## src/rtl/dmem_rmw_ctrl.sv

```systemverilog
// Data-memory access controller: sub-word stores become read-modify-write, loads get lane extraction/extension.
// Optional misalignment trap enabled by defining DMEM_MISALIGN_TRAP_EN.
module dmem_rmw_ctrl #(
  parameter int unsigned DATA_W = 32,
  parameter int unsigned ADDR_W = 32
) (
  input  logic              clk,
  input  logic              reset,
  input  logic              req_valid,
  output logic              req_ready,
  input  logic              req_read,
  input  logic              req_write,
  input  logic [1:0]        req_maskMode,
  input  logic              req_sext,
  input  logic [ADDR_W-1:0] req_addr,
  input  logic [DATA_W-1:0] req_wdata,
  output logic              resp_valid,
  output logic [DATA_W-1:0] resp_rdata,
  output logic              resp_err,
  output logic              dmem_valid,
  input  logic              dmem_ready,
  output logic [ADDR_W-1:0] dmem_addr,
  output logic              dmem_memRead,
  output logic              dmem_memWrite,
  output logic [DATA_W-1:0] dmem_writeData,
  input  logic              dmem_rvalid,
  input  logic [DATA_W-1:0] dmem_readData
);

  localparam int unsigned NB    = DATA_W / 8;
  localparam int unsigned OFF_W = $clog2(NB);

  typedef enum logic [2:0] {IDLE, RD_REQ, RD_WAIT, WR_REQ, RESP} state_t;

  state_t              state;
  logic                cap_write;
  logic                cap_sext;
  logic [OFF_W-1:0]    cap_off;
  logic [3:0]          cap_size;
  logic [DATA_W-1:0]   cap_wdata;

  logic [1:0]          eff_mode;
  logic [3:0]          acc_size;
  logic [OFF_W-1:0]    off_raw;
  logic [OFF_W-1:0]    off_al;
  logic                accept;
  logic                trap;

  always_comb begin
    eff_mode = req_maskMode;
    if (DATA_W == 32 && req_maskMode == 2'd3) eff_mode = 2'd2;
  end

  assign acc_size = 4'd1 << eff_mode;
  assign off_raw  = req_addr[OFF_W-1:0];
  assign off_al   = off_raw & ~OFF_W'(acc_size - 4'd1);
  assign accept   = req_valid & req_ready & (req_read | req_write);

`ifdef DMEM_MISALIGN_TRAP_EN
  assign trap = (off_raw != off_al);
`else
  assign trap     = 1'b0;
  assign resp_err = 1'b0;
`endif

  // Byte lanes [off, off+size) of word replaced by the low bytes of data.
  function automatic logic [DATA_W-1:0] merge_word(input logic [DATA_W-1:0] word,
                                                   input logic [DATA_W-1:0] data,
                                                   input logic [OFF_W-1:0]  off,
                                                   input logic [3:0]        size);
    logic [DATA_W-1:0] m;
    int unsigned o, s;
    o = 32'(off);
    s = 32'(size);
    m = ({DATA_W{1'b1}} >> (DATA_W - s * 8)) << (o * 8);
    return (word & ~m) | ((data << (o * 8)) & m);
  endfunction

  function automatic logic [DATA_W-1:0] extract(input logic [DATA_W-1:0] word,
                                                input logic [OFF_W-1:0]  off,
                                                input logic [3:0]        size,
                                                input logic              sext);
    logic [DATA_W-1:0] sh, fm;
    int unsigned o, s;
    o  = 32'(off);
    s  = 32'(size);
    sh = word >> (o * 8);
    fm = {DATA_W{1'b1}} >> (DATA_W - s * 8);
    if (sext && |(sh & (DATA_W'(1) << (s * 8 - 1))))
      return sh | ~fm;
    return sh & fm;
  endfunction

  always_ff @(posedge clk) begin
    if (reset) begin
      state          <= IDLE;
      req_ready      <= 1'b1;
      resp_valid     <= 1'b0;
      resp_rdata     <= '0;
`ifdef DMEM_MISALIGN_TRAP_EN
      resp_err       <= 1'b0;
`endif
      dmem_valid     <= 1'b0;
      dmem_addr      <= '0;
      dmem_memRead   <= 1'b0;
      dmem_memWrite  <= 1'b0;
      dmem_writeData <= '0;
      cap_write      <= 1'b0;
      cap_sext       <= 1'b0;
      cap_off        <= '0;
      cap_size       <= '0;
      cap_wdata      <= '0;
    end else begin
      case (state)
        IDLE: begin
          if (accept) begin
            req_ready <= 1'b0;
            cap_write <= req_write;
            cap_sext  <= req_sext;
            cap_off   <= off_al;
            cap_size  <= acc_size;
            cap_wdata <= req_wdata;
            dmem_addr <= {req_addr[ADDR_W-1:OFF_W], {OFF_W{1'b0}}};
            if (trap) begin
              state      <= RESP;
              resp_valid <= 1'b1;
              resp_rdata <= '0;
`ifdef DMEM_MISALIGN_TRAP_EN
              resp_err   <= 1'b1;
`endif
            end else if (req_write && 32'(acc_size) == NB) begin
              state          <= WR_REQ;
              dmem_valid     <= 1'b1;
              dmem_memWrite  <= 1'b1;
              dmem_writeData <= req_wdata;
            end else begin
              state        <= RD_REQ;
              dmem_valid   <= 1'b1;
              dmem_memRead <= 1'b1;
            end
          end
        end
        RD_REQ: begin
          if (dmem_ready) begin
            state        <= RD_WAIT;
            dmem_valid   <= 1'b0;
            dmem_memRead <= 1'b0;
          end
        end
        RD_WAIT: begin
          // Read word is folded straight into the write data or the response register.
          if (dmem_rvalid) begin
            if (cap_write) begin
              state          <= WR_REQ;
              dmem_valid     <= 1'b1;
              dmem_memWrite  <= 1'b1;
              dmem_writeData <= merge_word(dmem_readData, cap_wdata, cap_off, cap_size);
            end else begin
              state      <= RESP;
              resp_valid <= 1'b1;
              resp_rdata <= extract(dmem_readData, cap_off, cap_size, cap_sext);
            end
          end
        end
        WR_REQ: begin
          if (dmem_ready) begin
            state         <= RESP;
            dmem_valid    <= 1'b0;
            dmem_memWrite <= 1'b0;
            resp_valid    <= 1'b1;
            resp_rdata    <= '0;
          end
        end
        RESP: begin
          state      <= IDLE;
          resp_valid <= 1'b0;
          req_ready  <= 1'b1;
`ifdef DMEM_MISALIGN_TRAP_EN
          resp_err   <= 1'b0;
`endif
        end
        default: state <= IDLE;
      endcase
    end
  end

endmodule

```

## config.mk

```make
export PLATFORM = asap7
export DESIGN_NAME = dmem_rmw_ctrl
export DESIGN_NICKNAME = d
export VERILOG_FILES = /design/src/rtl/dmem_rmw_ctrl.sv
export SDC_FILE = /design/constraint.sdc
export NUM_CORES = 1
export LEC_CHECK = 0
export BUFFER_PORTS_ARGS = -buffer_cell BUFx2_ASAP7_75t_R
export CAP_MARGIN = 20
export CORE_ASPECT_RATIO = 1.1
export CORE_MARGIN = 1
export CORE_UTILIZATION = 45
export CORNER = BC
export CTS_BUF_LIST = BUFx8_ASAP7_75t_R
export DETAILED_ROUTE_END_ITERATION = 16
export PLACE_DENSITY = 0.72
export SLEW_MARGIN = 20
export SYNTH_ARGS = -nofsm -noshare
export SYNTH_HDL_FRONTEND = slang
export SYNTH_SLANG_ARGS = --single-unit
```

## constraint.sdc

```tcl
# times in ps, capacitances in fF
create_clock -name clk -period 240 [get_ports clk]
set_clock_uncertainty 20 [all_clocks]
set_input_delay 36 -clock clk [delete_from_list [all_inputs] [get_ports clk]]
set_output_delay 36 -clock clk [all_outputs]
set_load 3 [all_outputs]
```

## asap7_excerpts/config.mk

```make
# Some lines of asap7/config.mk
# A value set with ?= is a default, which the design's own settings replace.
export DONT_USE_CELLS          = *x1p*_ASAP7* *xp*_ASAP7*
export DONT_USE_CELLS          += SDF* ICG*
export MIN_ROUTING_LAYER       ?= M2
export MIN_CLK_ROUTING_LAYER   ?= M4
export MAX_ROUTING_LAYER       ?= M7
```

## asap7_excerpts/tech.lef

```lef
# Some lines of asap7/lef/asap7_tech_1x_201209.lef
LAYER M2
  TYPE ROUTING ;
  DIRECTION HORIZONTAL ;
  WIDTH 0.018 ;
  PITCH 0.045 0.036 ;
END M2
LAYER M3
  TYPE ROUTING ;
  DIRECTION VERTICAL ;
  PITCH 0.036 ;
  WIDTH 0.018 ;
END M3
LAYER M4
  TYPE ROUTING ;
  DIRECTION HORIZONTAL ;
  PITCH 0.048 ;
  WIDTH 0.024 ;
END M4
LAYER M5
  TYPE ROUTING ;
  DIRECTION VERTICAL ;
  PITCH 0.048 ;
  WIDTH 0.024 ;
END M5
LAYER M6
  TYPE ROUTING ;
  DIRECTION HORIZONTAL ;
  PITCH 0.064 ;
  WIDTH 0.032 ;
END M6
LAYER M7
  TYPE ROUTING ;
  DIRECTION VERTICAL ;
  PITCH 0.064 ;
  WIDTH 0.032 ;
  TYPE ROUTING ;
  DIRECTION VERTICAL ;
END M7
# Some lines of asap7/lef/asap7sc7p5t_28_R_1x_220121a.lef
SITE asap7sc7p5t
  CLASS CORE ;
  SIZE 0.054 BY 0.270 ;
END asap7sc7p5t
```

## asap7_excerpts/setRC.tcl

```tcl
# Some lines of asap7/setRC.tcl
# Resistance in kohm and capacitance in fF, per um of wire. Final timing uses extracted values instead.
set_layer_rc -layer M2 -resistance 4.62311E-02 -capacitance 1.84542E-01
set_layer_rc -layer M3 -resistance 3.63251E-02 -capacitance 1.53955E-01
set_layer_rc -layer M4 -resistance 2.03083E-02 -capacitance 1.89434E-01
set_layer_rc -layer M5 -resistance 1.93005E-02 -capacitance 1.71593E-01
set_layer_rc -layer M6 -resistance 1.18619E-02 -capacitance 1.76146E-01
set_layer_rc -layer M7 -resistance 1.25311E-02 -capacitance 1.47030E-01
set_wire_rc -signal -resistance 3.23151E-02 -capacitance 1.73323E-01
set_wire_rc -clock -resistance 5.13971E-02 -capacitance 1.44549E-01
```

## asap7_excerpts/cells.lib

```liberty
/* Parts of the Liberty data used for synthesis and timing (excerpt, values as in the source). It
   holds, for a selection of cell families, the type with the most instances after synthesis of the
   first run. Some cells of the worst setup path after layout of the first run are included. Some of
   that path's arcs have their delay table, in full. Where several tables fit an arc's edges, the
   slowest sets its delay; tables that set no delay on this path are left out. The other tables are
   samples, cut to their first index points. All files have the units and conditions of the first.
   Everything else is left out. */
/* asap7/lib/NLDM/asap7sc7p5t_AO_RVT_FF_nldm_211120.lib.gz */
library (asap7sc7p5t_AO_RVT_FF_nldm_211120) {
  delay_model : table_lookup;
  capacitive_load_unit (1,ff);
  leakage_power_unit : "1pW";
  time_unit : "1ps";
  voltage_unit : "1V";
  nom_temperature : 0;
  nom_voltage : 0.77;
  operating_conditions (PVT_0P77V_0C) {
    process : 1;
    temperature : 0;
    voltage : 0.77;
  }
  lu_table_template (delay_template_7x7_x1) {
    variable_1 : input_net_transition;
    variable_2 : total_output_net_capacitance;
  }
  cell (AO21x1_ASAP7_75t_R) {
    area : 0.08748;
    leakage_power () {
      value : 82.0151;
    }
    pin (Y) {
      direction : output;
      function : "(A1 * A2) + (B)";
    }
    pin (A1) {
      direction : input;
      capacitance : 0.620008;
    }
    pin (A2) {
      direction : input;
      capacitance : 0.634173;
    }
    pin (B) {
      direction : input;
      capacitance : 0.634463;
    }
  }
  cell (AO32x1_ASAP7_75t_R) {
    area : 0.11664;
    pin (Y) {
      direction : output;
      function : "(A1 * A2 * A3) + (B1 * B2)";
      timing () {
        related_pin : "B1";
        timing_sense : positive_unate;
        timing_type : combinational;
        when : "(A1 * A2 * !A3 * B2)";
        cell_fall (delay_template_7x7_x1) {
          index_1 ("5, 10, 20, 40, 80, 160, 320");
          index_2 ("0.72, 1.44, 2.88, 5.76, 11.52, 23.04, 46.08");
          values ( \
            "20.4311, 22.8672, 26.9813, 34.2047, 47.7823, 74.5091, 127.778", \
            "21.7358, 24.1981, 28.2935, 35.5309, 49.246, 76.0279, 129.189", \
            "24.8288, 27.2882, 31.3918, 38.6224, 52.2171, 78.9427, 132.216", \
            "30.4874, 32.9445, 36.994, 44.3208, 57.8847, 84.6183, 137.905", \
            "38.0881, 40.7153, 44.9791, 52.3462, 66.1005, 92.9398, 146.157", \
            "49.0843, 51.9685, 56.4631, 63.9756, 77.723, 104.491, 158.068", \
            "64.5204, 67.8413, 72.8193, 80.6986, 94.5604, 121.354, 174.719" \
          );
        }
      }
    }
    pin (A1) {
      direction : input;
      capacitance : 0.555933;
    }
    pin (A2) {
      direction : input;
      capacitance : 0.469737;
    }
    pin (A3) {
      direction : input;
      capacitance : 0.517448;
    }
    pin (B1) {
      direction : input;
      capacitance : 0.485909;
    }
    pin (B2) {
      direction : input;
      capacitance : 0.443089;
    }
  }
}
/* asap7/lib/NLDM/asap7sc7p5t_INVBUF_RVT_FF_nldm_220122.lib.gz */
library (asap7sc7p5t_INVBUF_RVT_FF_nldm_211120) {
  cell (INVx1_ASAP7_75t_R) {
    area : 0.04374;
    leakage_power () {
      value : 32.6162;
    }
    pin (Y) {
      direction : output;
      function : "!A";
    }
    pin (A) {
      direction : input;
      capacitance : 0.683716;
    }
  }
}
/* asap7/lib/NLDM/asap7sc7p5t_OA_RVT_FF_nldm_211120.lib.gz */
library (asap7sc7p5t_OA_RVT_FF_nldm_211120) {
  cell (OA211x2_ASAP7_75t_R) {
    area : 0.11664;
    leakage_power () {
      value : 109.87;
    }
    pin (Y) {
      direction : output;
      function : "(A1 * B * C) + (A2 * B * C)";
    }
    pin (A1) {
      direction : input;
      capacitance : 0.541166;
    }
    pin (A2) {
      direction : input;
      capacitance : 0.570419;
    }
    pin (B) {
      direction : input;
      capacitance : 0.437017;
    }
    pin (C) {
      direction : input;
      capacitance : 0.447261;
    }
  }
}
/* asap7/lib/NLDM/asap7sc7p5t_SIMPLE_RVT_FF_nldm_211120.lib.gz */
library (asap7sc7p5t_SIMPLE_RVT_FF_nldm_250407) {
  lu_table_template (delay_template_7x7) {
    variable_1 : input_net_transition;
    variable_2 : total_output_net_capacitance;
  }
  cell (AND2x2_ASAP7_75t_R) {
    area : 0.08748;
    pin (Y) {
      direction : output;
      function : "(A * B)";
      timing () {
        related_pin : "A";
        timing_sense : positive_unate;
        timing_type : combinational;
        cell_fall (delay_template_7x7) {
          index_1 ("5, 10, 20, 40, 80, 160, 320");
          index_2 ("1.44, 2.88, 5.76, 11.52, 23.04, 46.08, 92.16");
          values ( \
            "14.7889, 17.0451, 20.8803, 27.86, 41.3652, 68.1907, 121.715", \
            "16.4898, 18.7461, 22.5859, 29.5735, 43.0813, 69.8785, 123.438", \
            "19.8157, 22.0731, 25.917, 32.9184, 46.4411, 73.2667, 126.787", \
            "25.0816, 27.4386, 31.3662, 38.4146, 51.9648, 78.7589, 132.277", \
            "32.54, 35.0937, 39.1746, 46.3279, 59.9448, 86.7175, 140.217", \
            "43.3031, 46.1448, 50.5439, 57.8752, 71.442, 98.2539, 151.8", \
            "59.4116, 62.6412, 67.507, 75.2738, 89.032, 115.719, 169.205" \
          );
        }
      }
    }
    pin (A) {
      direction : input;
      capacitance : 0.565527;
    }
    pin (B) {
      direction : input;
      capacitance : 0.577011;
    }
  }
  cell (OR4x1_ASAP7_75t_R) {
    area : 0.10206;
    pin (Y) {
      direction : output;
      function : "(A) + (B) + (C) + (D)";
      timing () {
        related_pin : "D";
        timing_sense : positive_unate;
        timing_type : combinational;
        cell_fall (delay_template_7x7) {
          index_1 ("5, 10, 20, 40, 80, 160, 320");
          index_2 ("0.72, 1.44, 2.88, 5.76, 11.52, 23.04, 46.08");
          values ( \
            "25.4774, 28.3551, 33.0621, 40.9857, 55.1036, 82.0395, 135.341", \
            "26.2724, 29.148, 33.85, 41.7729, 55.8902, 82.8226, 136.125", \
            "27.7786, 30.6621, 35.3639, 43.2724, 57.4055, 84.3501, 137.654", \
            "30.1552, 33.0999, 37.8695, 45.8455, 59.9948, 86.9274, 140.229", \
            "33.5614, 36.5843, 41.473, 49.6212, 63.9987, 91.0379, 144.367", \
            "39.403, 42.5948, 47.7187, 56.1561, 70.6351, 97.8213, 151.307", \
            "50.4451, 53.9127, 59.4377, 68.282, 83.3181, 110.779, 164.325" \
          );
        }
      }
    }
    pin (A) {
      direction : input;
      capacitance : 0.65693;
    }
    pin (B) {
      direction : input;
      capacitance : 0.613645;
    }
    pin (C) {
      direction : input;
      capacitance : 0.612334;
    }
    pin (D) {
      direction : input;
      capacitance : 0.630443;
    }
  }
}
/* asap7/lib/NLDM/asap7sc7p5t_SEQ_RVT_FF_nldm_220123.lib */
library (asap7sc7p5t_SEQ_RVT_FF_nldm_220123) {
  power_lut_template (passive_power_template_7x1) {
    variable_1 : input_transition_time;
  }
  cell (DFFHQNx1_ASAP7_75t_R) {
    area : 0.2916;
    leakage_power () {
      value : 150.698;
    }
    pin (QN) {
      direction : output;
      function : "IQN";
    }
    pin (CLK) {
      direction : input;
      capacitance : 0.52201;
      internal_power () {
        when : "(!D * !QN)";
        fall_power (passive_power_template_7x1) {
          index_1 ("5, 10");
          values ( \
            "0.729938, 0.724046" \
          );
        }
      }
    }
    pin (D) {
      direction : input;
      capacitance : 0.62135;
    }
    ff (IQN,IQNN) {
      clocked_on : "CLK";
      next_state : "!D";
    }
  }
}
```

After elaboration in Yosys (flattened, before gate mapping)
Cells that the tools add are included.

storage, ports and cells
  input bits = 106
  flip-flop bits (word level) = 142
  word-level logic and storage cells = 113
  output and inout port bits = 102

operators by class
  shifts and indexed selects = 6
  $add $sub $neg = 3
  bitwise operators = 13
  reduce and logical (&&, ||, !) cells = 21
  mux-type cells = 41
  equality and inequality tests = 15

operators with widths
  kind                                                number
  two-way mux 32 bit                                  9
  AND 32 bit                                          4
  case mux 32 bit (2 select lines)                    2
  inverter 32 bit                                     2
  bitwise OR 32 bit                                   2
  << shifter 32 x 5 -> 32 bit                         2
  OR reduction 32 bit                                 1
  << shifter 1 x 32 -> 32 bit, first input constant   1
  >> shifter 32 x 32 -> 32 bit, first input constant  1
  >> shifter 32 x 5 -> 32 bit                         1
  two-way mux 1 bit                                   17
  inequality test 2 bit, second input constant        8
  AND reduction 4 bit                                 4
  two-way mux 3 bit                                   5
  case mux 3 bit (4 select lines)                     1
  AND reduction 5 bit                                 2
  case mux 1 bit (3 select lines)                     3
  nonzero test 3 bit                                  3
  nonzero test 2 bit                                  4
  subtractor 6 x 7 -> 8 bit, first input constant     1
  subtractor 7 x 1 -> 8 bit, second input constant    1
  == test 3 x 2 -> 1 bit, second input constant       2
  AND reduction 6 bit                                 1
  == test 4 x 3 -> 1 bit, second input constant       1
  16 further kinds                                    21

Logic depth before layout (Yosys ltp)
Gate-level depths: netlist of the first run.

  depth after elaboration = 14
  depth in mapped cells = 8
  gate-level depth less buffers = 6

Worst setup path before layout of the first run
OpenSTA, ideal clock, no wires.

  path type = reg2reg
  start point = register req_ready
  end point = register dmem_writeData[15]
  cell stages (with the launch flop) = 9
  required time = 209.9 ps
  arrival time = 220.1 ps
  path slack = -10.2 ps
  clock period less this slack = 250.2 ps
  setup time = 10.1 ps
  path buffers = 2
  path through = DFFHQNx1 > INVx3 > OA211x2 > BUFx6f > OR4x1 > OA21x2 > BUFx6f > OA211x2 > AO33x2

between the ends
  cells in the longest elaborated chain, start to end = 4

RTL lines
  item                             RTL line  source
  start, declared                  10        output logic req_ready,
  start signal, assigned           97        req_ready <= 1'b1;
  start signal, assigned           117       req_ready <= 1'b0;
  start signal, assigned           177       req_ready <= 1'b1;
  AND 1 bit (2 in series)          57        assign accept = req_valid & req_ready & (req_read | req_write);
  inequality test 2 bit (no line)  --
  AND reduction 5 bit (no line)    --
  end signal, assigned             135       dmem_writeData <= req_wdata;
  end signal, assigned             157       dmem_writeData <= merge_word(dmem_readData, cap_wdata, cap_off, cap_size);
  end, declared                    25        output logic [DATA_W-1:0] dmem_writeData,

Every way passes these cells.
A chain may end at the register's enable or synchronous reset.

Worst setup path after layout of the first run
  start point = register cap_off[0]
  end point = register dmem_writeData[23]

between the ends
  cells in the longest elaborated chain, start to end = 7
  elaborated cells between the ends (all ways) = 9
  those cells by class = 2 x shift; 3 x mux; 4 x bitwise

RTL lines
  item                                RTL line  source
  start, declared                     38        logic [OFF_W-1:0] cap_off;
  start signal, assigned              120       cap_off <= off_al;
  << shifter 32 x 5 -> 32 bit         75        m = ({DATA_W{1'b1}} >> (DATA_W - s * 8)) << (o * 8);
  inverter 32 bit                     76        return (word & ~m) | ((data << (o * 8)) & m);
  AND 32 bit                          76
  bitwise OR 32 bit *                 76
  two-way mux 32 bit *                153       if (cap_write) begin
  two-way mux 32 bit *                152       if (dmem_rvalid) begin
  case mux 32 bit (2 select lines) *  114       case (state)

Every way passes the cells marked *; elsewhere a longest branch is shown, timed or not. The select of a mux whose other input is x is not followed.

Cells and area after synthesis of the first run, for the excerpt's cell types
instances and area
  library cell      number  area (um^2)
  DFFHQNx1          141     41.116
  INVx1             140     6.124
  OA211x2           107     12.480
  AO21x1            76      6.648
  AND2x2            54      4.724
  AO32x1            10      1.166
  OR4x1             10      1.021
  other types (24)  371     37.325
  total             909     110.604

Slew, load and delay along the final worst setup path of the first run
Extracted parasitics: loads include the wires, and delays are computed at the effective capacitance, not at the whole load.

start of the path
  path type = reg2reg
  clock arrival at the launching flip-flop = 49.4 ps

arcs
  library cell  pins       edges         input wire delay (ps)  input transition (ps)  fanout  load (fF)  arc delay (ps)
  DFFHQNx2      CLK to QN  rise to fall  0.0                    12.8                   6       4.09       48.9
  AND2x2        A to Y     fall to fall  0.2                    25.0                   3       2.39       22.5
  OR4x1         D to Y     fall to fall  0.1                    10.1                   2       1.97       30.8
  AO32x2        A2 to Y    fall to fall  0.2                    17.1                   8       6.14       35.5
  AO32x1        B1 to Y    fall to fall  0.9                    23.4                   1       0.74       25.8
  OA211x2       A2 to Y    fall to fall  0.1                    8.7                    1       1.06       22.4
  AOI211x1      B to Y     fall to rise  0.1                    10.1                   1       0.88       11.1

at the end point
  arrival time = 248.2 ps
  required time = 253.6 ps
  path slack = 5.4 ps

==> results.txt, run 1 <==
Leakage power: 90.04 nW
Pre-antenna DRT Iters: 5
Worst hold path type: input pin to flop
Die area: 312.5 um^2
Power per cell area: 24980 nW/um^2
M4 routed WL: 455 um
Fin crit share: 0.9774
Outcome: complete, no violations
Routed M3 length: 1482 um
Max_slew headroom: 0.6609
Reg power frac: 0.361
Core Region: 241.4 um^2
RSZ-0062 raised after global routing: false
Die width: 16.95 um
Register bit total from synthesis: 141
Starting DRT DRC Count: 341
Sw frac: 0.3549
WL M2: 1072 um
CTS root buf: BUFx8
Vias per inst: 7.401
Worst setup startpoint: cap_off[0]
Final Power: 3.520 mW
N_diodes: 0
Area share of the largest cell type after synthesis: 0.3717
Slowest cell delay on critical path: 49 ps
FF-to-FF Start: cap_off[0]
Total grt overflow: 0
Finished Core Util: 0.5835
Avg Inst Size Synth: 0.1217 um^2
First-pass GRT wire length: 4707 um
Clock Latency Late Sink: 49 ps
Final worst slack: 5.427 ps
Final nets: 1330
Area leader, netlist: DFFHQNx1
Via count: 10021
CP Buf/Inv Count: 0
Number of buffers added on ports: 204
Worst EP arrival: 248 ps
Seq/Total Area, Yosys: 0.3717
Worst-margin pin slew: 108.5 ps
Synth Instances: 909
Slew Viols, Final: 0
Slowest CP cell: DFFHQNx2
Most frequent cells in the layout: BUFx2 (334), INVx1 (140), DFFHQNx1 (139), OA211x2 (107), AO21x1 (76)
Final setup violation count: 0
DRT antenna net count: 0
Cell area after layout: 140.9 um^2
Pin count of the biggest net entering global routing: 68
Final HPWL DP: 2247 um
Overall global routing resource usage: 0.1181
Most common cell after layout, fill and taps aside: BUFx2
Hold wc startpoint: req_wdata[31]
Fill count: 1342
Placement-stage cell area: 127.1 um^2
Number of global-route vias before repair: 9152
Max Fclk: 4263 MHz
IO Pins: 208
Final hold vios: 0
Clock sink total: 141
Max_cap viols: 0
Logic pwr share: 0.438
WL final: 3125 um
CTS buffer count: 17
Internal: 2.270 mW
Fin Setup TNS: 0 ps
Residual DRC: 0
Fraction of layout instances using a drive strength above 1: 0.5024
Yosys warning total: 1
Worst-path fanout max: 8
Dominant cells by area after synthesis: DFFHQNx1 (37%), OA211x2 (11%), AO21x1 (6.0%), AO221x1 (5.7%), INVx1 (5.5%)
Clk slew on worst S/H paths: 13 ps
Required @ worst endpoint: 254 ps
Gpl congestion: 0.5958
Crit end category: flop
Die H: 18.44 um
Clock Power Share: 0.201
CP Class: flop to flop
Row cnt: 60
TritonCTS clock tree: done
Top delay family on crit path: compound AO/OA/AOI/OAI gates
Place WS: -2.800 ps
CTS max path bufs: 2
Kind of start point of the critical path: flop
VDD IR max: 6.851 mV
Mapped Area: 110.6 um^2
Yosys cell types: 31
Fin crit period: 234.6 ps
Initial Util: 0.4581
Layout area overhead: 27.38%
Critical path, cell by cell: AND2x2, OR4x1, AO32x2, AO32x1, OA211x2, AOI211x1
H-tree depth: 4
Wire per inst: 2.308 um
Psw: 1.249 mW
[per-layer routing]
layer,vias to the layer above,global-route usage,part of all wire
M6,0,0,0
M4,129,0.05199,0.15
M3,810,0.2342,0.47
M1,3830,-,-
M2,5252,0.2604,0.34
M7,-,0,0
M5,0,0.03176,0.036
[synth_stat cells, drive strengths merged]
| cell type | number |
|---|---|
| OA222 | 1 |
| AO22 | 9 |
| NAND2 | 60 |
| OR4 | 10 |
| AND2 | 54 |
| AO221 | 43 |
| AO21 | 76 |
| NOR2 | 27 |
| BUF | 79 |
| INV | 141 |
| OR3 | 39 |
| OA21 | 36 |
| DFFHQN | 141 |
| AND4 | 17 |
| OR2 | 3 |
| NAND3 | 1 |
| XNOR2 | 1 |
| AND3 | 15 |
| AOI21 | 13 |
| OAI21 | 4 |
| AO32 | 10 |
| NOR3 | 1 |
| AO33 | 8 |
| AOI211 | 9 |
| MAJ | 1 |
| OA211 | 107 |
| TIELO | 1 |
| OAI22 | 2 |
[through the flow]
step	hold slack, ps	cells
floorplan	19.04	911
global placement	23.66	1193
detailed placement	24.48	1193
CTS	0.02608	1334
global route	0.04589	1354
finish	0.3804	1354
[layout make-up]
type	count	area [um^2]	area share
Clock buffer	17	2.974	0.02111
Clock inverter	12	0.9331	0.006623
Inverter	141	6.211	0.04409
Multi-Input combinational cell	547	57.45	0.4077
Sequential cell	141	41.14	0.2920
Tap cell	120	3.499	0.02484
Tie cell	3	0.1312	0.0009314
Timing Repair Buffer	373	28.55	0.2026
[cell families after synthesis]
kind of cell             after synthesis  share of synthesized area
AO/OA/AOI/OAI                        318                     0.3310
buffers and inverters                220                     0.1098
XOR/XNOR                               1                   0.001450
AND/OR/NAND/NOR                      227                     0.1844
adder cells (fa/ha/maj)                1                   0.001186
flip-flops                           141                     0.3717
other                                  1                  0.0003955
[power by group through the flow]
stage | logic, mW | clock network [mW] | registers (mW)
2_1_floorplan | 1.18 | 0 | 1.29
3_3_place_gp | 1.47 | 0 | 1.30
3_5_place_dp | 1.48 | 0 | 1.30
4_1_cts | 1.52 | 0.706 | 1.27
6_report | 1.54 | 0.708 | 1.27
5_1_grt | 1.60 | 0.735 | 1.28
[flip-flops by register name, indices dropped and copies added (netlist names)]
| register | cells |
|---|---|
| cap_wdata | 32 |
| dmem_writeData | 32 |
| resp_rdata | 32 |
| dmem_addr | 30 |
| cap_size | 3 |
| state | 3 |
| cap_off | 2 |
| cap_sext | 1 |
| cap_write | 1 |
| dmem_memRead | 1 |
| dmem_memWrite | 1 |
| dmem_valid | 1 |
| req_ready | 1 |
| resp_valid | 1 |
[what timing repair did]
item,4_1_cts,5_1_grt
hold buffers,112,18
pin swaps,0,1
resized for setup,1,7
endpoints found under the hold margin,92,18
setup buffers,0,2
endpoints found under the setup margin,1,16
[worst reg2reg max path: stages, from the launching register on]
cell,delay (ps)
DFFHQNx2,49
AND2x2,23
OR4x1,31
AO32x2,36
AO32x1,27
OA211x2,23
AOI211x1,11
[final timing paths]
check / to / slack (ps) / depth (start not counted)
worst max register to register: dmem_writeData[23] / 5 / 6
worst max-delay path: dmem_writeData[23] / 5 / 6
worst min-delay path: cap_wdata[31] / 0.4 / 3
worst min register to register: dmem_valid / 26 / 2
Note: power is estimated with default switching activity, not from simulation.
==> run 2: changes to the inputs <==
==> constraint.sdc (replaced) <==
# times in ps, capacitances in fF
create_clock -name clk -period 240 [get_ports clk]
set_clock_uncertainty 20 [all_clocks]
set_input_delay 12 -clock clk [delete_from_list [all_inputs] [get_ports clk]]
set_output_delay 12 -clock clk [all_outputs]
set_load 3 [all_outputs]
==> run 2 against run 1 <==
The flow now finishes with violations (negative hold slack). Global-route usage rose by 0.76 points. Clock-buffer cell count rose by 1. Via count rose by 12%. Critical path type unchanged. Largest cell class unchanged.
==> results.txt, run 2 (synthesis gave the netlist of run 1 again) <==
Sw frac: 0.3555 (+0.0006226)
Most frequent cells in the layout: BUFx2 (532), INVx1 (139), DFFHQNx1 (139), OA211x2 (107), AO21x1 (76)
Slew Viols, Final: 0 (unchanged)
R2R setup slack: 5 ps (about the same)
Max Fclk: 4251 MHz (-0.28%)
VDD IR max: 7.349 mV (+7.3%)
Logic pwr share: 0.460 (+0.022)
FF-to-FF Start: cap_off[0]
Final hold vios: 1 (+1)
Largest regs: cap_wdata (32), dmem_writeData (32), resp_rdata (32)
Sequential Area: 41.14 um^2 (unchanged)
Hold wc startpoint: dmem_ready
Number of global-route vias before repair: 9699 (+6.0%)
IO Pins: 208 (unchanged)
Hold Path Cell Cnt: 6 (+3)
Fin crit period: 235.2 ps (+0.6504 ps)
Hold Worst Slack: -0.2468 ps (-0.6271 ps)
R2R cell count: 6 (unchanged)
Pre-antenna DRT Iters: 5 (unchanged)
Pin count of the biggest net entering global routing: 52 (-24%)
Clk slew on worst S/H paths: 14 ps (about the same)
CP Class: flop to flop
N_diodes: 0 (unchanged)
Vias per inst: 7.174 (-3.1%)
Kind of start point of the critical path: flop
Core Region: 241.4 um^2 (unchanged)
Slowest CP cell: DFFHQNx2
Failing checks: negative hold slack
Worst-path fanout max: 8 (unchanged)
Worst-margin pin slew: 135.8 ps (+27.33 ps)
Final setup violation count: 0 (unchanged)
Row cnt: 60 (unchanged)
Outcome: finished with violations
Crit end category: flop
Total grt overflow: 0 (unchanged)
Max_cap viols: 0 (unchanged)
CTS buffer count: 17 (unchanged)
Worst hold path type: input pin to flop
Die H: 18.44 um (unchanged)
Finished Core Util: 0.6496 (+0.06606)
Multi-input gate area: 57.56 um^2 (+0.20%)
Final Power: 3.744 mW (+6.4%)
Clock Latency Late Sink: 48 ps (about the same)
DRT antenna net count: 0 (unchanged)
Overall global routing resource usage: 0.1257 (+0.007614)
Final nets: 1535 (+15%)
Initial Util: 0.4581 (unchanged)
CTS max path bufs: 2 (unchanged)
Number of buffers added on ports: 204 (unchanged)
Required @ worst endpoint: 254 ps (about the same)
Max_slew headroom: 0.5755 (-0.08540)
Critical path, cell by cell: AND2x2, OR4x1, AO32x2, AO32x1, OA211x2, AOI211x1
Clock sink total: 141 (unchanged)
Gpl congestion: 0.5921 (-0.62%)
TritonCTS clock tree: done
Fill count: 1216 (-9.4%)
Wire per inst: 2.218 um (-3.9%)
Layout area overhead: 41.80%
Fraction of layout instances using a drive strength above 1: 0.5753 (+0.07286)
Final HPWL DP: 2263 um (+0.73%)
RSZ-0062 raised after global routing: false
Slowest cell delay on critical path: 50 ps (about the same)
Die area: 312.5 um^2 (unchanged)
Die width: 16.95 um (unchanged)
Fin crit share: 0.9801 (+0.002710)
Internal: 2.413 mW (+6.3%)
Via count: 11199 (+12%)
Starting DRT DRC Count: 289 (-15%)
Residual DRC: 0 (unchanged)
WL final: 3462 um (+11%)
Most common cell after layout, fill and taps aside: BUFx2
H-tree depth: 4 (unchanged)
WHS Endpoint: dmem_valid
Worst EP arrival: 249 ps (about the same)
Reg power frac: 0.339 (-0.022)
Leakage power: 100.4 nW (+11%)
Clock Power Share: 0.201 (about the same)
FF-to-FF End: dmem_writeData[23]
First-pass GRT wire length: 5014 um (+6.5%)
Fin Setup TNS: 0 ps (unchanged)
Power per cell area: 23870 nW/um^2 (-4.5%)
Psw: 1.331 mW (+6.6%)
CTS root buf: BUFx8
run 2: timing repair:
| action | CTS | global route |
|---|---|---|
| hold endpoints to repair | 141 | 86 |
| resized for setup | 1 | 7 |
| setup buffers | 0 | 1 |
| hold buffers | 247 | 82 |
| cloned | 0 | 1 |
| pin swaps | 0 | 3 |
| endpoints found under the setup margin | 1 | 19 |
run 2: metal layers:
metal	routed length (um)	vias up	global-route usage
M7	0	-	0
M6	0	0	0
M5	114	0	0.03472
M4	480	135	0.04857
M3	1696	983	0.2520
M2	1170	5838	0.2794
M1	-	4243	-
run 2: how the worst max path moves through the flow:
stage | slack (ps) | startpoint | to | cells after the start
2_1_floorplan | -3 | req_ready | dmem_writeData[15] | 8
3_3_place_gp | -1 | cap_off[0] | dmem_writeData[1] | 6
3_5_place_dp | -3 | cap_off[0] | dmem_writeData[1] | 6
4_1_cts | 0.9 | cap_off[0] | dmem_writeData[23] | 6
5_1_grt | 0.1 | req_ready | cap_wdata[14] | 7
6_report | 5 | cap_off[0] | dmem_writeData[23] | 6
run 2: metrics by stage:
step | instance area, um^2 | cells | worst slack (ps)
after global placement | 127.9 | 1200 | -1.400
final | 156.8 | 1561 | 4.776
after global routing | 156.8 | 1561 | 0.1266
after floorplan | 110.7 | 911 | -2.536
after detailed placement | 127.9 | 1200 | -3.471
after CTS | 150.6 | 1478 | 0.9011
run 2: layout make-up:
cell class / instances / share of cell area
clock buffer: 18 / 0.02008
clock inverter: 13 / 0.009668
inverter: 141 / 0.03960
multi-input combinational: 548 / 0.3670
sequential: 141 / 0.2623
tap: 120 / 0.02231
tie: 3 / 0.0008367
timing repair buffer: 577 / 0.2781
run 2: power by group through the flow:
stage | sequential [mW] | combinational, mW | clock [mW]
2_1_floorplan | 1.29 | 1.18 | 0
3_3_place_gp | 1.30 | 1.49 | 0
3_5_place_dp | 1.30 | 1.49 | 0
4_1_cts | 1.27 | 1.65 | 0.754
5_1_grt | 1.28 | 1.78 | 0.780
6_report | 1.27 | 1.72 | 0.753
run 2: worst max-delay path: cells and delay by family (launching register included):
family	cells	cell delay [ps]
flops	1	50
simple gates	2	55
compound gates	4	96
==> run 3: changes to the inputs <==
--- a/config.mk
+++ b/config.mk
@@ -8,12 +8,13 @@
 export BUFFER_PORTS_ARGS = -buffer_cell BUFx2_ASAP7_75t_R
 export CAP_MARGIN = 20
 export CORE_ASPECT_RATIO = 1.1
-export CORE_MARGIN = 1
+export CORE_MARGIN = 3
 export CORE_UTILIZATION = 45
 export CORNER = BC
 export CTS_BUF_LIST = BUFx8_ASAP7_75t_R
 export DETAILED_ROUTE_END_ITERATION = 16
 export PLACE_DENSITY = 0.72
+export SKIP_LAST_GASP = 1
 export SLEW_MARGIN = 20
 export SYNTH_ARGS = -nofsm -noshare
 export SYNTH_HDL_FRONTEND = slang
==> constraint.sdc (replaced) <==
# times in ps, capacitances in fF
create_clock -name clk -period 240 [get_ports clk]
set_clock_uncertainty 20 [all_clocks]
set_input_delay 12 -clock clk [delete_from_list [all_inputs] [get_ports clk]]
set_output_delay 12 -clock clk [all_outputs]
set_load 1 [all_outputs]
==> run 3 against run 2 <==
Global-route usage is 3.0 points lower. Maximum frequency is 2.4% lower. Total power down 1.2%. The run ends with negative setup slack unresolved. Sequential power hardly changed. Via count increased by 0.43%. Core utilization shrank 0.13 points. Clock-buffer cell count up 1. Routed wire length rose by 16%. Setup slack worse by 5.8 ps.
==> results.txt, run 3 (synthesis gave the netlist of run 1 again) <==
First-pass GRT wire length: 5656 um (+13%)
Hold wc startpoint: dmem_readData[6]
Die H: 22.44 um (+22%)
Number of buffers added on ports: 204 (unchanged)
Failing checks: negative setup slack
CTS buffer count: 17 (unchanged)
Required @ worst endpoint: 264 ps (+10 ps)
Fill count: 1223 (+0.58%)
Crit end category: flop
Row cnt: 60 (unchanged)
Clk slew on worst S/H paths: 14 ps (about the same)
WL M2: 1320 um (+13%)
Slew Viols, Final: 0 (unchanged)
Leakage power: 100.5 nW (+0.17%)
Die width: 20.95 um (+24%)
CTS max path bufs: 2 (unchanged)
Fin crit period: 241.0 ps (+5.781 ps)
Core Region: 241.4 um^2 (unchanged)
Worst setup startpoint: req_ready
Residual DRC: 0 (unchanged)
Clock Power Share: 0.209 (+0.008)
Fraction of layout instances using a drive strength above 1: 0.5715 (-0.003767)
Routed M3 length: 1870 um (+10%)
N_diodes: 0 (unchanged)
Die area: 470.1 um^2 (+50%)
Psw: 1.270 mW (-4.6%)
IO Pins: 208 (unchanged)
Max_cap viols: 0 (unchanged)
Power per cell area: 23630 nW/um^2 (-1.0%)
Clock sink total: 141 (unchanged)
Final hold vios: 0 (-1)
Pin count of the biggest net entering global routing: 102 (+96%)
RSZ-0062 raised after global routing: true
Most common cell after layout, fill and taps aside: BUFx2
Vias per inst: 7.210 (+0.49%)
Worst-margin pin slew: 115.7 ps (-20.15 ps)
Layout area overhead: 41.51%
Sw frac: 0.3433 (-0.01224)
Dpl cells: 1200 (unchanged)
R2R setup slack: -1 ps (-6 ps)
Kind of start point of the critical path: flop
Via count: 11247 (+0.43%)
R2R cell count: 8 (+2)
Final setup violation count: 1 (+1)
Largest regs: cap_wdata (32), dmem_writeData (32), resp_rdata (32)
Worst-path fanout max: 13 (+5)
Gpl congestion: 0.5811 (-1.9%)
Worst hold path type: input pin to flop
Initial Util: 0.4581 (unchanged)
TritonCTS clock tree: done
Hold Path Cell Cnt: 6 (unchanged)
WHS Endpoint: resp_rdata[6]
Pre-antenna DRT Iters: 4 (-1)
Worst EP arrival: 265 ps (+16 ps)
Number of global-route vias before repair: 9837 (+1.4%)
VDD IR max: 7.847 mV (+6.8%)
Final worst slack: -1.004 ps (-5.781 ps)
Most frequent cells in the layout: BUFx2 (530), INVx1 (140), DFFHQNx1 (140), OA211x2 (107), AO21x1 (76)
WL final: 4016 um (+16%)
Starting DRT DRC Count: 396 (+37%)
Finished Core Util: 0.6482 (-0.001328)
Reg power frac: 0.344 (+0.005)
Fin Setup TNS: -1.004 ps (-1.004 ps)
Final HPWL DP: 2764 um (+22%)
CP Class: flop to flop
Outcome: finished with violations
H-tree depth: 4 (unchanged)
Max Fclk: 4149 MHz (-2.4%)
Max_slew headroom: 0.6385 (+0.06297)
Logic pwr share: 0.447 (-0.013)
Final nets: 1533 (-0.13%)
FF-to-FF End: dmem_writeData[11]
CTS root buf: BUFx8
FF-to-FF Start: req_ready
DRT antenna net count: 0 (unchanged)
Fin crit share: 1.004 (+0.02409)
Overall global routing resource usage: 0.09586 (-0.02987)
Clock Latency Late Sink: 49 ps (about the same)
Placement-stage cell area: 127.9 um^2 (unchanged)
Internal: 2.429 mW (+0.66%)
M4 routed WL: 633 um (+32%)
Cell area after layout: 156.5 um^2 (-0.20%)
Layout Cells excl Fill: 1560 (-0.064%)
Wire per inst: 2.574 um (+16%)
Total grt overflow: 0 (unchanged)
Hold Worst Slack: 0.1443 ps (+0.3910 ps)
==> run 3: through the flow <==
step | power [mW] | setup WS [ps]
after floorplan | 2.401 | 0.4358
final | 3.698 | -1.004
after global routing | 3.792 | -3.159
after global placement | 2.722 | 8.141
after CTS | 3.633 | 1.982
after detailed placement | 2.728 | 6.464
==> run 3: worst max-delay path by stage <==
stage                     slack, ps  cells past startpoint                 end
final                            -1                      8  dmem_writeData[11]
after global placement            8                      6  dmem_writeData[23]
after floorplan                 0.4                      8  dmem_writeData[21]
after global routing             -3                      7  dmem_writeData[23]
after CTS                         2                      6  dmem_writeData[23]
after detailed placement          6                      6      resp_rdata[11]
==> run 3: power by group through the flow <==
stage                     sequential [mW]  clock [mW]  combinational, mW
after floorplan                      1.29           0               1.12
after global placement               1.30           0               1.42
after detailed placement             1.30           0               1.43
after CTS                            1.27       0.773               1.59
after global routing                 1.28       0.798               1.72
final                                1.27       0.773               1.65
==> run 3: area by class of cell <==
class | count | area [um^2] | area share
clock buffer | 19 | 3.324 | 0.02124
clock inverter | 13 | 1.312 | 0.008384
inverter | 141 | 6.211 | 0.03968
multi-input combinational | 547 | 57.37 | 0.3666
sequential | 141 | 41.13 | 0.2628
tap | 120 | 3.499 | 0.02236
tie | 3 | 0.1312 | 0.0008384
timing repair buffer | 576 | 43.54 | 0.2782
==> run 3: critical path, stage by stage (launching register included) <==
cell and delay [ps]:
DFFHQNx1 45, INVx3 6, OA211x2 30, OR4x1 28, OA21x2 21, BUFx6f 18, OA211x2 27, AO32x1 23
BUFx2 14
==> run 3: metal layers <==
layer / up-vias / share of wire / GRT usage
M7: - / 0 / 0
M6: 0 / 0 / 0
M5: 0 / 0.048 / 0.03389
M4: 145 / 0.16 / 0.05877
M3: 920 / 0.47 / 0.1846
M2: 5943 / 0.33 / 0.1927
M1: 4239 / - / -
==> run 3: repair_timing <==
item                                    4_1_cts  5_1_grt
endpoints found under the hold margin       141       82
hold buffers                                247       79
setup buffers                                 0        2
gates resized for setup                       0        1
endpoints found under the setup margin        0       13
